===== src/rtl/bidirectional_deser.sv =====
// Serial-to-parallel receiver for a bidirectional shift-register link.
// Reassembles LSB-first or MSB-first frames and hands words downstream via valid/ready.
module bidirectional_deser #(
    parameter int WIDTH = 4,
    parameter int CNT_W = 3
) (
    input  logic             clk,
    input  logic             clr,
    input  logic             start,
    input  logic             dir,
    input  logic             sin,
    input  logic             bit_en,
    input  logic             ready,
    output logic [WIDTH-1:0] q,
    output logic             valid,
    output logic             busy,
    output logic             overrun
);

    typedef enum logic [1:0] {
        IDLE  = 2'd0,
        SHIFT = 2'd1,
        HOLD  = 2'd2
    } state_t;

    state_t            state_r;
    logic [WIDTH-1:0]  sh_r;
    logic [CNT_W-1:0]  cnt_r;
    logic              dir_r;
    logic [WIDTH-1:0]  sh_next_s;
    logic              last_bit_s;

    // Next shift-register image for the latched bit order, and last-bit detect.
    always_comb begin
        sh_next_s  = sh_r;
        last_bit_s = 1'b0;
        if (dir_r) begin
            sh_next_s = {sh_r[WIDTH-2:0], sin};
        end else begin
            sh_next_s = {sin, sh_r[WIDTH-1:1]};
        end
        if (cnt_r == CNT_W'(WIDTH - 1)) begin
            last_bit_s = 1'b1;
        end else begin
            last_bit_s = 1'b0;
        end
    end

    // Frame FSM with registered outputs; a start in any accepting state restarts cleanly.
    always_ff @(posedge clk or negedge clr) begin
        if (!clr) begin
            state_r <= IDLE;
            sh_r    <= '0;
            cnt_r   <= '0;
            dir_r   <= 1'b0;
            q       <= '0;
            valid   <= 1'b0;
            busy    <= 1'b0;
            overrun <= 1'b0;
        end else begin
            case (state_r)
                IDLE: begin
                    if (start) begin
                        dir_r   <= dir;
                        sh_r    <= '0;
                        cnt_r   <= '0;
                        busy    <= 1'b1;
                        state_r <= SHIFT;
                    end else begin
                        state_r <= IDLE;
                    end
                end
                SHIFT: begin
                    if (start) begin
                        dir_r <= dir;
                        sh_r  <= '0;
                        cnt_r <= '0;
                    end else if (bit_en) begin
                        sh_r <= sh_next_s;
                        if (last_bit_s) begin
                            q       <= sh_next_s;
                            valid   <= 1'b1;
                            busy    <= 1'b0;
                            cnt_r   <= '0;
                            state_r <= HOLD;
                        end else begin
                            cnt_r <= cnt_r + CNT_W'(1);
                        end
                    end else begin
                        state_r <= SHIFT;
                    end
                end
                HOLD: begin
                    if (ready) begin
                        valid <= 1'b0;
                        if (start) begin
                            dir_r   <= dir;
                            sh_r    <= '0;
                            cnt_r   <= '0;
                            busy    <= 1'b1;
                            state_r <= SHIFT;
                        end else begin
                            state_r <= IDLE;
                        end
                    end else if (start) begin
                        overrun <= 1'b1;
                    end else begin
                        state_r <= HOLD;
                    end
                end
                default: begin
                    state_r <= IDLE;
                    valid   <= 1'b0;
                    busy    <= 1'b0;
                end
            endcase
        end
    end

endmodule


===== config.mk =====
export PLATFORM = ihp-sg13g2
export DESIGN_NAME = bidirectional_deser
export DESIGN_NICKNAME = d
export VERILOG_FILES = /design/src/rtl/bidirectional_deser.sv
export SDC_FILE = /design/constraint.sdc
export NUM_CORES = 1
export LEC_CHECK = 0
export ABC_AREA = 1
export BUFFER_PORTS_ARGS = -buffer_cell sg13g2_buf_2
export CAP_MARGIN = 20
export CORE_MARGIN = 20
export CORE_UTILIZATION = 30
export CTS_BUF_LIST = sg13g2_buf_8
export DETAILED_ROUTE_END_ITERATION = 8
export HOLD_SLACK_MARGIN = 0.12
export PLACE_DENSITY = 0.47
export SETUP_SLACK_MARGIN = 0.05
export SLEW_MARGIN = 20
export SYNTH_ARGS = -nofsm -noshare
export SYNTH_HDL_FRONTEND = slang
export SYNTH_SLANG_ARGS = --single-unit

===== constraint.sdc =====
create_clock -name clk -period 1 [get_ports clk]
set_input_delay 0.05 -clock clk [delete_from_list [all_inputs] [get_ports clk]]
set_output_delay 0.05 -clock clk [all_outputs]
set_load 0.02 [all_outputs]

; ---- Word-level counts from Yosys, hierarchy flattened
; Index checks and enable logic that the tools add are counted.
[word_totals]
reg_bits = 17
inputBits = 7
output_inout_bits = 7
wordCells = 67
[op_classes]
add_sub_neg = 1
eq_ne = 10
n_mux = 34
n_bitwise = 3
n_reduce_logical = 11
[op_table]
columns = cell, count
row1 = 4-bit 2-to-1 mux, 5
row2 = 3-bit 2-to-1 mux, 5
row3 = 1-bit 2-to-1 mux, 13
row4 = 4-bit one-hot mux with 3 select lines, 1
row5 = 2-bit 2-to-1 mux, 5
row6 = "3-bit != test, second input constant", 3
row7 = 3-bit one-hot mux with 3 select lines, 1
row8 = 3-bit AND reduction, 3
row9 = "2-bit != test, second input constant", 4
row10 = 4-bit AND reduction, 2
row11 = 1-bit one-hot mux with 3 select lines, 2
row12 = 2-bit one-hot mux with 3 select lines, 1
row13 = 5-bit AND reduction, 1
row14 = "3-bit by 1-bit adder with 3-bit output, second input constant", 1
row15 = "3-bit by 2-bit == test with 1-bit output, second input constant", 1
row16 = 1-bit NOT, 3
row17 = 3-bit nonzero test, 1
row18 = "2-bit by 1-bit == test with 1-bit output, second input constant", 1
row19 = "2-bit == test, second input constant", 1
row20 = 2-bit logical NOT, 1
row21 = 1-bit one-hot mux with 2 select lines, 1
row22 = 2-bit AND reduction, 1
row23 = 2-bit nonzero test, 1
row24 = 2-bit OR reduction, 1

; ---- Depth between registers and ports, before layout
; Gate-level depths: netlist of the first run.
[logic_depth]
depth_word = 6
ltp_mapped = 8
mapped_depth_nobuf = 8

; ---- Worst setup path after synthesis of the first run
; OpenSTA, ideal clock, no wires.
[synth_path]
path_type = register -> register
start = register state_r[1]
end = register q[0]
setup_ns = 0.128
t_arrival_ns = 0.706
required_time_ns = 0.872
setup_slack_ns = 0.166
path_stages_with_launch = 8
n_path_buf = 0
period_less_slack_ns = 0.834
cell_sequence = dfrbpq_1 > inv_8 > nand2_2 > nor2_2 > inv_2 > nor3_2 > nand2_1 > o21ai_1
[synth_between]
elab_chain_cells = 2
[synth_lines]
columns = element, line_no
row1 = start: declaration, 26  ; state_t state_r;
row2 = start signal: assignment, 52  ; state_r <= IDLE;
row3 = start signal: assignment, 68  ; state_r <= SHIFT;
row4 = start signal: assignment, 70  ; state_r <= IDLE;
row5 = 2-bit by 1-bit == test with 1-bit output, 61  ; case (state_r)
row6 = 4-bit AND reduction (no line), --
row7 = end signal: assignment, 81  ; q <= sh_next_s;
row8 = end: declaration, 14  ; output logic [WIDTH-1:0] q,
; No other way between the ends.
; A chain may end at the register's enable or synchronous reset.

; ---- Worst setup path after layout of the first run
[layout_path]
start = register state_r[1]
end = register q[3]
; The elaborated chain is that of the path after synthesis.

==> results of run 1 <==
[critical path, stage by stage (launching register included)]
cell      delay (ns)
dfrbpq_2        0.21
inv_8           0.03
nand2_2         0.05
nor2_2          0.08
inv_2           0.05
nor3_2          0.13
buf_8           0.12
buf_1           0.07
o21ai_1         0.05
[kinds of logic (layout without fill, tap and decap cells)]
group | count (synthesis) | after routing | synth area share (%)
AND/OR/NAND/NOR | 44 | 44 | 23.4
AO/OA/AOI/OAI | 21 | 21 | 12.6
buffers and inverters | 19 | 54 | 8.00
flip-flops | 17 | 17 | 54.8
multiplexers | 1 | 1 | 1.19
[cells in the mapped netlist, drive strengths merged, types with 2 or more instances]
library cell  number  area (µm²)
dfrbpq            17         833
nand3              3        27.2
o21ai             15         136
nand2b             2        18.1
inv               18         114
nor2               8        61.7
a21oi              5        45.4
nand2             27         203
nor3               2        25.4
[power breakdown]
part / switching [mW] / internal, mW
clock network: 0.197 / 0.377
logic: 0.427 / 0.281
registers: 0.0909 / 1.25
[sequential cells by signal, summed over array words and instances, names as in the netlist]
name and cells:
cnt_r 3, busy 1, valid 1, state_r 2
sh_r 4, overrun 1, dir_r 1, q 4
[routing by layer]
metal | global-route usage [%] | up-vias | wire (µm)
Metal2 | 7.78 | 332 | 1400
Metal5 | 0 | - | 0
Metal1 | - | 405 | -
Metal3 | 5.52 | 12 | 1270
Metal4 | 0 | 0 | 57
[timing repair]
item | 4_1_cts | 5_1_grt
endpoints found under the hold margin | 2 | 0
gates resized for setup | 0 | 5
setup buffers | 0 | 6
endpoints found under the setup margin | 0 | 8
hold buffers | 2 | 0
[area by class of cell]
cell class | instances | area (µm²)
fill | 317 | 2890
sequential | 17 | 838
multi-input combinational | 66 | 566
timing repair buffer | 28 | 261
clock buffer | 5 | 118
inverter | 18 | 114
clock inverter | 3 | 16.3
[metrics by stage]
step,hold slack (ns),std cells
6_report,0.197,137
5_1_grt,0.216,137
4_1_cts,0.162,131
3_5_place_dp,0.227,121
3_3_place_gp,0.221,121
2_1_floorplan,0.147,102
[path summary, 6_finish.rpt]
| check | startpoint | endpoint | slack [ns] | depth (start not counted) |
|---|---|---|---|---|
| setup / recovery | state_r[1] | q[3] | 0.1 | 8 |
| hold / removal | sin | q[3] | 0.20 | 5 |
| setup reg to reg | state_r[1] | q[3] | 0.1 | 8 |
| hold reg to reg | cnt_r[2] | cnt_r[2] | 0.28 | 2 |
| max in group asynchronous | clr | sh_r[3] | 0.25 | 3 |
| min in group asynchronous | clr | busy | 0.45 | 2 |
==> metrics.sh, run 1 <==
HEADROOM_TO_THE_MAX_SLEW_LIMIT_PCT=90.5
YOSYSSEQAREASHARE_PCT=54.8
STATUS='completed'
FIRST_GLOBAL_VIAS=753
CTS_ROOT_BUFFER='buf_8'
MOST-COMMON-LAYOUT-CELLS='25 x nand2_1, 18 x inv_1, 15 x o21ai_1'
POST_CTS_CLOCK_SLEW_AT_THE_LAUNCH_AND_CAPTURE_REGISTERS_OF_THE_WORST_SETUP_AND_HOLD_PATHS_NS=0.03
CRITPATHMAXFANOUT=8
PRE_CTS_WS_NS=0.0706
WORST_SLACK_NS=0.0972
PIN_COUNT=14
MAX_CAP_VIOLATIONS=0
DIE-HEIGHT_UM=111
SYNTHCELLS=102
IO_BUFFERS=13
VIA_CELL_RATIO=5.47
YS_DOMINANT_REG_CELL='dfrbpq_1'
WORST_PATH_REQUIRED_NS=1.02
POWERDENSITY_nW_PER_UM2=1370
HTREE_NUM_LEVELS=2
WORST_SKEW_PAIR.LATE_LATENCY_NS=0.14
STD_CELL_ROWS=18
WORST-ENDPOINT-ARRIVAL_NS=0.92
FINAL.MIN_CLOCK_PERIOD_NS=0.903
TIMING.FINAL.MAX_SLEW_VIOLATIONS=0
TRITONCTS='done'
NUMBER_OF_WARNINGS_REPORTED_IN_THE_YOSYS_SYNTHESIS_LOG=1
LEAKAGE_nW=188
SYNTH.CELL_AREA_UM2=1520
TAPCELL.INSERTED=0
CP-START-KIND='flop'
WL_PER_CELL_UM=19.9
DRC=0
SETUP_VIOL=0
UNREPAIRED_SETUP_ENDPOINTS_AFTER_GLOBAL_ROUTING='no'
HOLD_PATH.CLASS='in2reg'
PLACE_HPWL_UM=1980
CRITPATHCAPTURETYPE='flop'
YS_SEQ_ELEMENTS=17
MAX-CLOCK-PATH-BUFFERS=2
CORE-AREA_UM2=4800
PERIOD_SHARE_PCT=90.3
POSTPLACECELLAREA_UM2=1680
LAYOUT-AREA-OVERHEAD-VS-SYNTH_PCT=25.9
GRT.OVERFLOW.TOTAL=0
FINAL-HOLD-VIOLATION-COUNT=0
WORST_TRAN_PIN_VALUE_NS=0.239
DIE_W_UM=111
YS_TYPES=19
DRT.ANTENNA.VIOLATING_NETS=0
LARGEST_NET_DEGREE_AT_THE_START_OF_GLOBAL_ROUTING=9
FMAX_MHz=1110
SYNTH_AREA_PER_CELL_UM2=14.9
DIE_AREA_UM2=12400
FIN_NETS=143
CLOCK-SKEW-FINAL_NS=0.00350
DRT_ITER0_MARKERS=32
CRITPATHKIND='reg2reg'
GRT_FIRST_PASS_WIRELENGTH_UM=4260
DESIGN_POWER_TOTAL_mW=2.62
FINAL_COMMON_CELL='nand2_1'
SHARE_OF_POST_ROUTE_CELLS_WITH_DRIVE_STRENGTH_ABOVE_1_PCT=21.2
ROUTE.FINAL.WIRE_LENGTH_UM=2720
DRV_FANOUT=0
ANTENNA_FOUND_INITIAL=0
TRITONCTS.NUM_BUFFERS=5
INITIAL_UTILIZATION_PCT=31.7
DRT_PASS1_ITERATIONS=4
GP_ROUTABILITY_CONGESTION=0.485
IR_WORST_VDD_V=0.0107
GR-USAGE-ALL-LAYERS_PCT=3.26
POST-ROUTE-CELL-AREA_UM2=1910
POST-ROUTE-UTIL_PCT=39.9
FIN_SETUP_TNS_NS=0
NUM_VIAS=749
SYN-NUM-NETS=109
CLOCK_SINKS=17
N_ANTENNA_CELL=0
Note: power is estimated with default switching activity, not from simulation.
==> run 2: changes to the inputs <==
CORE_AREA = 20 20 83 86   (was default)
CORE_MARGIN = default   (was 20)
CORE_UTILIZATION = default   (was 30)
DIE_AREA = 0 0 103 106   (was default)
PLACE_DENSITY = 0.61   (was 0.47)
clock period = 0.8 ns   (was 1 ns; I/O delays follow)
==> metrics.sh, run 2 (same netlist as run 1, synthesis figures left out) <==
STATUS='complete, but fails checks'
FAILED_CHECKS='setup timing'
DRT.ANTENNA.VIOLATING_NETS=0  # unchanged
NUM_VIAS=770  # +2.8%
MAX_CAP_VIOLATIONS=0  # unchanged
STDCELL_COUNT=151  # +10%
VIA_CELL_RATIO=5.10  # -6.7%
SETUP_VIOL=17  # +17
INTERNAL_POWER_mW=2.55  # +34%
TAPCELL.INSERTED=0  # unchanged
TRITONCTS.NUM_BUFFERS=5  # unchanged
CRITPATHKIND='reg2reg'
POSTPLACECELLAREA_UM2=1820  # +8.3%
CP-START-KIND='flop'
LARGEST_NET_DEGREE_AT_THE_START_OF_GLOBAL_ROUTING=9  # unchanged
GRT_FIRST_PASS_WIRELENGTH_UM=4590  # +7.8%
DRT_PASS1_ITERATIONS=4  # unchanged
DIE-HEIGHT_UM=106  # -4.7%
TIMING.RR.END='state_r[1]'
WORST_SLACK_NS=-0.0675  # -0.165 ns
CLOCK_POWER_SHARE_PCT=20.3  # -1.6 points
CRITPATHMAXFANOUT=4  # -4
STD_CELL_ROWS=16  # -2
FINAL.MIN_CLOCK_PERIOD_NS=0.867  # -0.0354 ns
PRE_CTS_WS_NS=-0.101  # -0.171 ns
TIMING.FINAL.MAX_SLEW_VIOLATIONS=0  # unchanged
CP-ENDPOINT='state_r[1]'
LAYOUT-AREA-OVERHEAD-VS-SYNTH_PCT=37.5
FMAX_MHz=1150  # +4.1%
PIN_COUNT=14  # unchanged
ROUTE.FINAL.WIRE_LENGTH_UM=2850  # +4.5%
DRV_FANOUT=0  # unchanged
HTREE_NUM_LEVELS=2  # unchanged
HOLD_PATH_DEPTH=4  # -1
INITIAL_UTILIZATION_PCT=40.3  # +8.6 points
WL_PER_CELL_UM=18.9  # -5.2%
HEADROOM_TO_THE_MAX_SLEW_LIMIT_PCT=92.4  # +2.0 points
CLOCK_SINKS=17  # unchanged
MOST-COMMON-LAYOUT-CELLS='21 x buf_1, 20 x nand2_1, 17 x buf_2'
CLOCK-SKEW-FINAL_NS=0.00242  # -0.00108 ns
SEQUENTIALPOWERSHARE_PCT=47.1  # -4.1 points
ANTENNA_FOUND_INITIAL=0  # unchanged
N_ANTENNA_CELL=0  # unchanged
WORST_PATH_REQUIRED_NS=0.83  # -0.19 ns
SWITCHING_POWER_mW=0.993  # +39%
REG.LARGEST.LIST='q: 4 flops, sh_r: 4 flops, cnt_r: 3 flops'
DRC=0  # unchanged
LEAKAGE_nW=117  # -38%
POST_CTS_CLOCK_SLEW_AT_THE_LAUNCH_AND_CAPTURE_REGISTERS_OF_THE_WORST_SETUP_AND_HOLD_PATHS_NS=0.03  # about the same
SWITCHING_SHARE_PCT=28.0  # +0.77 points
GP_ROUTABILITY_CONGESTION=0.495  # +2.1%
POST-ROUTE-UTIL_PCT=55.4  # +16 points
POST-ROUTE-CELL-AREA_UM2=2090  # +9.2%
DRT_ITER0_MARKERS=13  # -59%
REG2REGPATHDEPTH=7  # -1
HOLD_PATH.CLASS='in2reg'
WORSTREG2REGSTART='state_r[1]'
FINAL_COMMON_CELL='buf_1'
SHARE_OF_POST_ROUTE_CELLS_WITH_DRIVE_STRENGTH_ABOVE_1_PCT=31.1  # +10 points
FIN_NETS=157  # +9.8%
WORST_TRAN_PIN_VALUE_NS=0.189  # -0.0491 ns
PLACE.DETAILED.INSTANCES=137  # +13%
WORST_SKEW_PAIR.LATE_LATENCY_NS=0.14  # about the same
TRITONCTS='done'
MAX-CLOCK-PATH-BUFFERS=2  # unchanged
DESIGN_POWER_TOTAL_mW=3.54  # +35%
FIRST_GLOBAL_VIAS=815  # +8.2%
GR-USAGE-ALL-LAYERS_PCT=4.06  # +0.80 points
COMB_POWER_SHARE_PCT=32.6  # +5.6 points
CRITICAL-PATH-SLOWEST-CELL='dfrbpq_2'
FINAL-HOLD-VIOLATION-COUNT=0  # unchanged
PATH_CELLS='inv_8 > buf_1 > nor3_2 > buf_1 > nand2b_1 > nand2_1 > nand2_1'
WORST_SETUP_PATH_STARTPOINT='state_r[1]'
CRITPATHCAPTURETYPE='flop'
PLACE_HPWL_UM=2100  # +5.6%
DIE_W_UM=103  # -7.4%
DIE_AREA_UM2=10900  # -12%
GRT.OVERFLOW.TOTAL=0  # unchanged
CORE-AREA_UM2=3770  # -21%
SLACK_OF_THE_WORST_REG_TO_REG_PATH_NS=-0.07  # -0.16 ns
IO_BUFFERS=13  # unchanged
POWERDENSITY_nW_PER_UM2=1700  # +24%
TIMING.CRITICAL_PATH.MAX_DELAY_FAMILY='simple AND/OR/NAND/NOR gates'
IR_WORST_VDD_V=0.0179  # +67%
CPPEAKSTAGEDELAY_NS=0.21  # about the same
UNREPAIRED_SETUP_ENDPOINTS_AFTER_GLOBAL_ROUTING='yes'
CTS_ROOT_BUFFER='buf_8'
CRITICAL_PATH_DEPTH=7  # -1
CP.BUFFERS_INVERTERS=3  # -1
PERIOD_SHARE_PCT=108  # +18 points
WORST-ENDPOINT-ARRIVAL_NS=0.89  # -0.03 ns
[run 2: cell count changes in the layout (fill, tap and decap cells not counted), sizes merged]
cell  delta
buf     +14
[run 2: worst min path at each step]
stage               startpoint       to  slack [ns]
floorplan                  clr     busy        0.14
global placement           clr  overrun        0.21
detailed placement         clr  overrun        0.21
CTS                      start     q[0]        0.18
global route             start     busy        0.21
finish                   start     q[0]        0.20
[run 2: layout make-up]
type / count / area (µm²)
sequential: 17 / 836
fill: 218 / 1680
inverter: 18 / 120
timing repair buffer: 42 / 386
clock buffer: 5 / 118
clock inverter: 3 / 16.3
multi-input combinational: 66 / 613
[run 2: tightest hold or removal path: stages]
cell     delay (ns)
buf_2          0.10
nor3_2         0.09
nand2_1        0.04
o21ai_1        0.04
[run 2: per-stage QoR]
stage	TNS (ns)	hold WS [ns]
after floorplan	-0.0571	0.137
after global placement	-0.807	0.214
after detailed placement	-0.826	0.214
after CTS	-0.485	0.183
after global routing	-1.71	0.213
final	-0.719	0.200
[run 2: power groups by stage]
stage | Clock [mW] | Combinational [mW] | Sequential (mW)
4_1_cts | 0.732 | 1.10 | 1.67
3_5_place_dp | 0 | 0.991 | 1.68
6_report | 0.720 | 1.16 | 1.67
5_1_grt | 0.779 | 1.28 | 1.70
2_1_floorplan | 0 | 0.486 | 1.75
3_3_place_gp | 0 | 0.991 | 1.67
[run 2: per-layer routing]
layer	vias up	global-route usage [%]	wire length, µm
Metal5	-	0	0
Metal3	2	6.75	1300
Metal4	0	0	6
Metal2	334	9.93	1540
Metal1	434	-	-
[run 2: what timing repair did]
item,CTS,global route
gates resized for setup,9,8
pin swaps,6,3
endpoints found under the hold margin,2,0
setup endpoints to repair,17,17
hold buffers,2,0
setup buffers,2,2
==> run 3: changes to the inputs <==
REMOVE_ABC_BUFFERS = 1   (was default)
==> metrics.sh, run 3 (same netlist as run 1, synthesis figures left out) <==
IO_BUFFERS=13  # unchanged
HTREE_NUM_LEVELS=2  # unchanged
FIN_NETS=155  # -1.3%
STDCELL_COUNT=149  # -1.3%
SHARE_OF_POST_ROUTE_CELLS_WITH_DRIVE_STRENGTH_ABOVE_1_PCT=33.6  # +2.4 points
DRV_FANOUT=0  # unchanged
POWERDENSITY_nW_PER_UM2=1680  # -1.1%
CTS_ROOT_BUFFER='buf_8'
HEADROOM_TO_THE_MAX_SLEW_LIMIT_PCT=92.5  # about the same
WL_PER_CELL_UM=18.9  # about the same
REG.LARGEST.LIST='q: 4 flops, sh_r: 4 flops, cnt_r: 3 flops'
LARGEST_NET_DEGREE_AT_THE_START_OF_GLOBAL_ROUTING=9  # unchanged
PLACE_HPWL_UM=2040  # -2.5%
FIRST_GLOBAL_VIAS=743  # -8.8%
GP_ROUTABILITY_CONGESTION=0.487  # -1.6%
GR-USAGE-ALL-LAYERS_PCT=3.73  # -0.33 points
INITIAL_UTILIZATION_PCT=40.3  # unchanged
CLOCK_SINKS=17  # unchanged
DRC=0  # unchanged
DRT.ANTENNA.VIOLATING_NETS=0  # unchanged
LAYOUT-AREA-OVERHEAD-VS-SYNTH_PCT=36.0
TRITONCTS.NUM_BUFFERS=5  # unchanged
CP-START-KIND='flop'
FAILED_CHECKS='setup timing'
TIMING.FINAL.MAX_SLEW_VIOLATIONS=0  # unchanged
CLOCK-SKEW-FINAL_NS=0.00182  # -0.000603 ns
CRITPATHCAPTURETYPE='flop'
MAX-CLOCK-PATH-BUFFERS=2  # unchanged
WORST_PATH_REQUIRED_NS=0.81  # -0.02 ns
WORST-ENDPOINT-ARRIVAL_NS=0.85  # -0.04 ns
FINAL-HOLD-VIOLATION-COUNT=0  # unchanged
IR_WORST_VDD_V=0.0113  # -37%
DIE-HEIGHT_UM=106  # unchanged
STATUS='complete, but fails checks'
FINAL_COMMON_CELL='buf_2'
DIE_AREA_UM2=10900  # unchanged
FMAX_MHz=1190  # +3.5%
WORST_SLACK_NS=-0.0384  # +0.0291 ns
DIE_W_UM=103  # unchanged
ANTENNA_FOUND_INITIAL=0  # unchanged
CRITPATHMAXFANOUT=8  # +4
VIA_CELL_RATIO=5.00  # -1.9%
WORST_TRAN_PIN_VALUE_NS=0.188  # -0.000993 ns
SETUP_VIOL=12  # -5
FINAL.MIN_CLOCK_PERIOD_NS=0.838  # -0.0291 ns
CORE-AREA_UM2=3770  # unchanged
STD_CELL_ROWS=16  # unchanged
DRT_ITER0_MARKERS=50  # +37
WORST_SKEW_PAIR.LATE_LATENCY_NS=0.14  # about the same
N_ANTENNA_CELL=0  # unchanged
PERIOD_SHARE_PCT=105  # -3.6 points
GRT.OVERFLOW.TOTAL=0  # unchanged
FINALHOLDWORSTSLACK_NS=0.153  # -0.0466 ns
GRT_FIRST_PASS_WIRELENGTH_UM=4190  # -8.8%
PIN_COUNT=14  # unchanged
CRITPATHKIND='reg2reg'
HOLD_PATH.CLASS='in2async'
TAPCELL.INSERTED=0  # unchanged
POST_CTS_CLOCK_SLEW_AT_THE_LAUNCH_AND_CAPTURE_REGISTERS_OF_THE_WORST_SETUP_AND_HOLD_PATHS_NS=0.03  # about the same
TRITONCTS='done'
NUM_VIAS=745  # -3.2%
UNREPAIRED_SETUP_ENDPOINTS_AFTER_GLOBAL_ROUTING='yes'
DRT_PASS1_ITERATIONS=4  # unchanged
MAX_CAP_VIOLATIONS=0  # unchanged
MOST-COMMON-LAYOUT-CELLS='20 x buf_2, 18 x nand2_1, 17 x inv_1, 17 x buf_1, 16 x dfrbpq_1'
LEAKAGE_nW=118  # +0.51%
PLACE.DETAILED.INSTANCES=137  # unchanged
ROUTE.FINAL.WIRE_LENGTH_UM=2810  # -1.2%
## run 3: changes by cell type in the layout (fill, tap and decap cells not counted), moves of 2 or more
cell,delta
nand2_1,-2
buf_1,-4
nand2_2,+2
buf_2,+3
inv_1,+2
inv_2,-2
## run 3: final timing paths
check / startpoint / to / slack, ns / cells past startpoint
max in group asynchronous: clr / sh_r[1] / 0.47 / 2
hold / removal: clr / busy / 0.15 / 1
min in group clk: sin / q[3] / 0.20 / 5
setup reg to reg: state_r[1] / q[0] / -0.04 / 8
setup / recovery: state_r[1] / q[0] / -0.04 / 8
hold reg to reg: overrun / overrun / 0.28 / 1
## run 3: area by class of cell
class / instances / area (µm²)
Clock inverter: 3 / 16.3
Timing Repair Buffer: 40 / 359
Clock buffer: 5 / 118
Fill cell: 224 / 1710
Sequential cell: 17 / 835
Inverter: 18 / 116
Multi-Input combinational cell: 66 / 624
## run 3: worst max-delay path, cell delays in order (launching register included)
cell	delay [ns]
dfrbpq_2	0.20
inv_8	0.03
nand2_2	0.06
nor2_2	0.08
inv_2	0.04
nor3_2	0.10
buf_8	0.12
nand2_2	0.04
o21ai_1	0.04
## run 3: per-layer routing
| metal | GRT usage [%] | part of all wire, % | wire [µm] | vias to the layer above |
|---|---|---|---|---|
| Metal1 | - | - | - | 429 |
| Metal2 | 9.24 | 55 | 1560 | 310 |
| Metal3 | 6.12 | 44 | 1240 | 6 |
| Metal4 | 0 | 0.50 | 14 | 0 |
| Metal5 | 0 | 0 | 0 | - |
## run 3: where the power goes
part,total (mW),switching [mW],internal (mW)
clock,0.705,0.234,0.470
sequential,1.68,0.119,1.56
combinational,1.09,0.619,0.470
## run 3: stage by stage
step / power [mW] / util [%] / setup slack (ns) / area [µm²] / setup TNS [ns]
6_report: 3.47 / 54.8 / -0.0384 / 2070 / -0.291
5_1_grt: 3.66 / 54.8 / -0.118 / 2070 / -1.29
4_1_cts: 3.38 / 53.0 / -0.0269 / 2000 / -0.248
3_5_place_dp: 2.63 / 48.2 / -0.0550 / 1820 / -0.458
3_3_place_gp: 2.61 / 48.2 / -0.0281 / 1820 / -0.262
2_1_floorplan: 2.23 / - / -0.0340 / 1510 / -0.136
## run 3: repair_timing
item | 4_1_cts | 5_1_grt
hold endpoints to repair | 1 | 0
setup buffers | 0 | 3
gates resized for setup | 8 | 12
setup endpoints to repair | 17 | 17
hold buffers | 1 | 0
pin swaps | 1 | 4
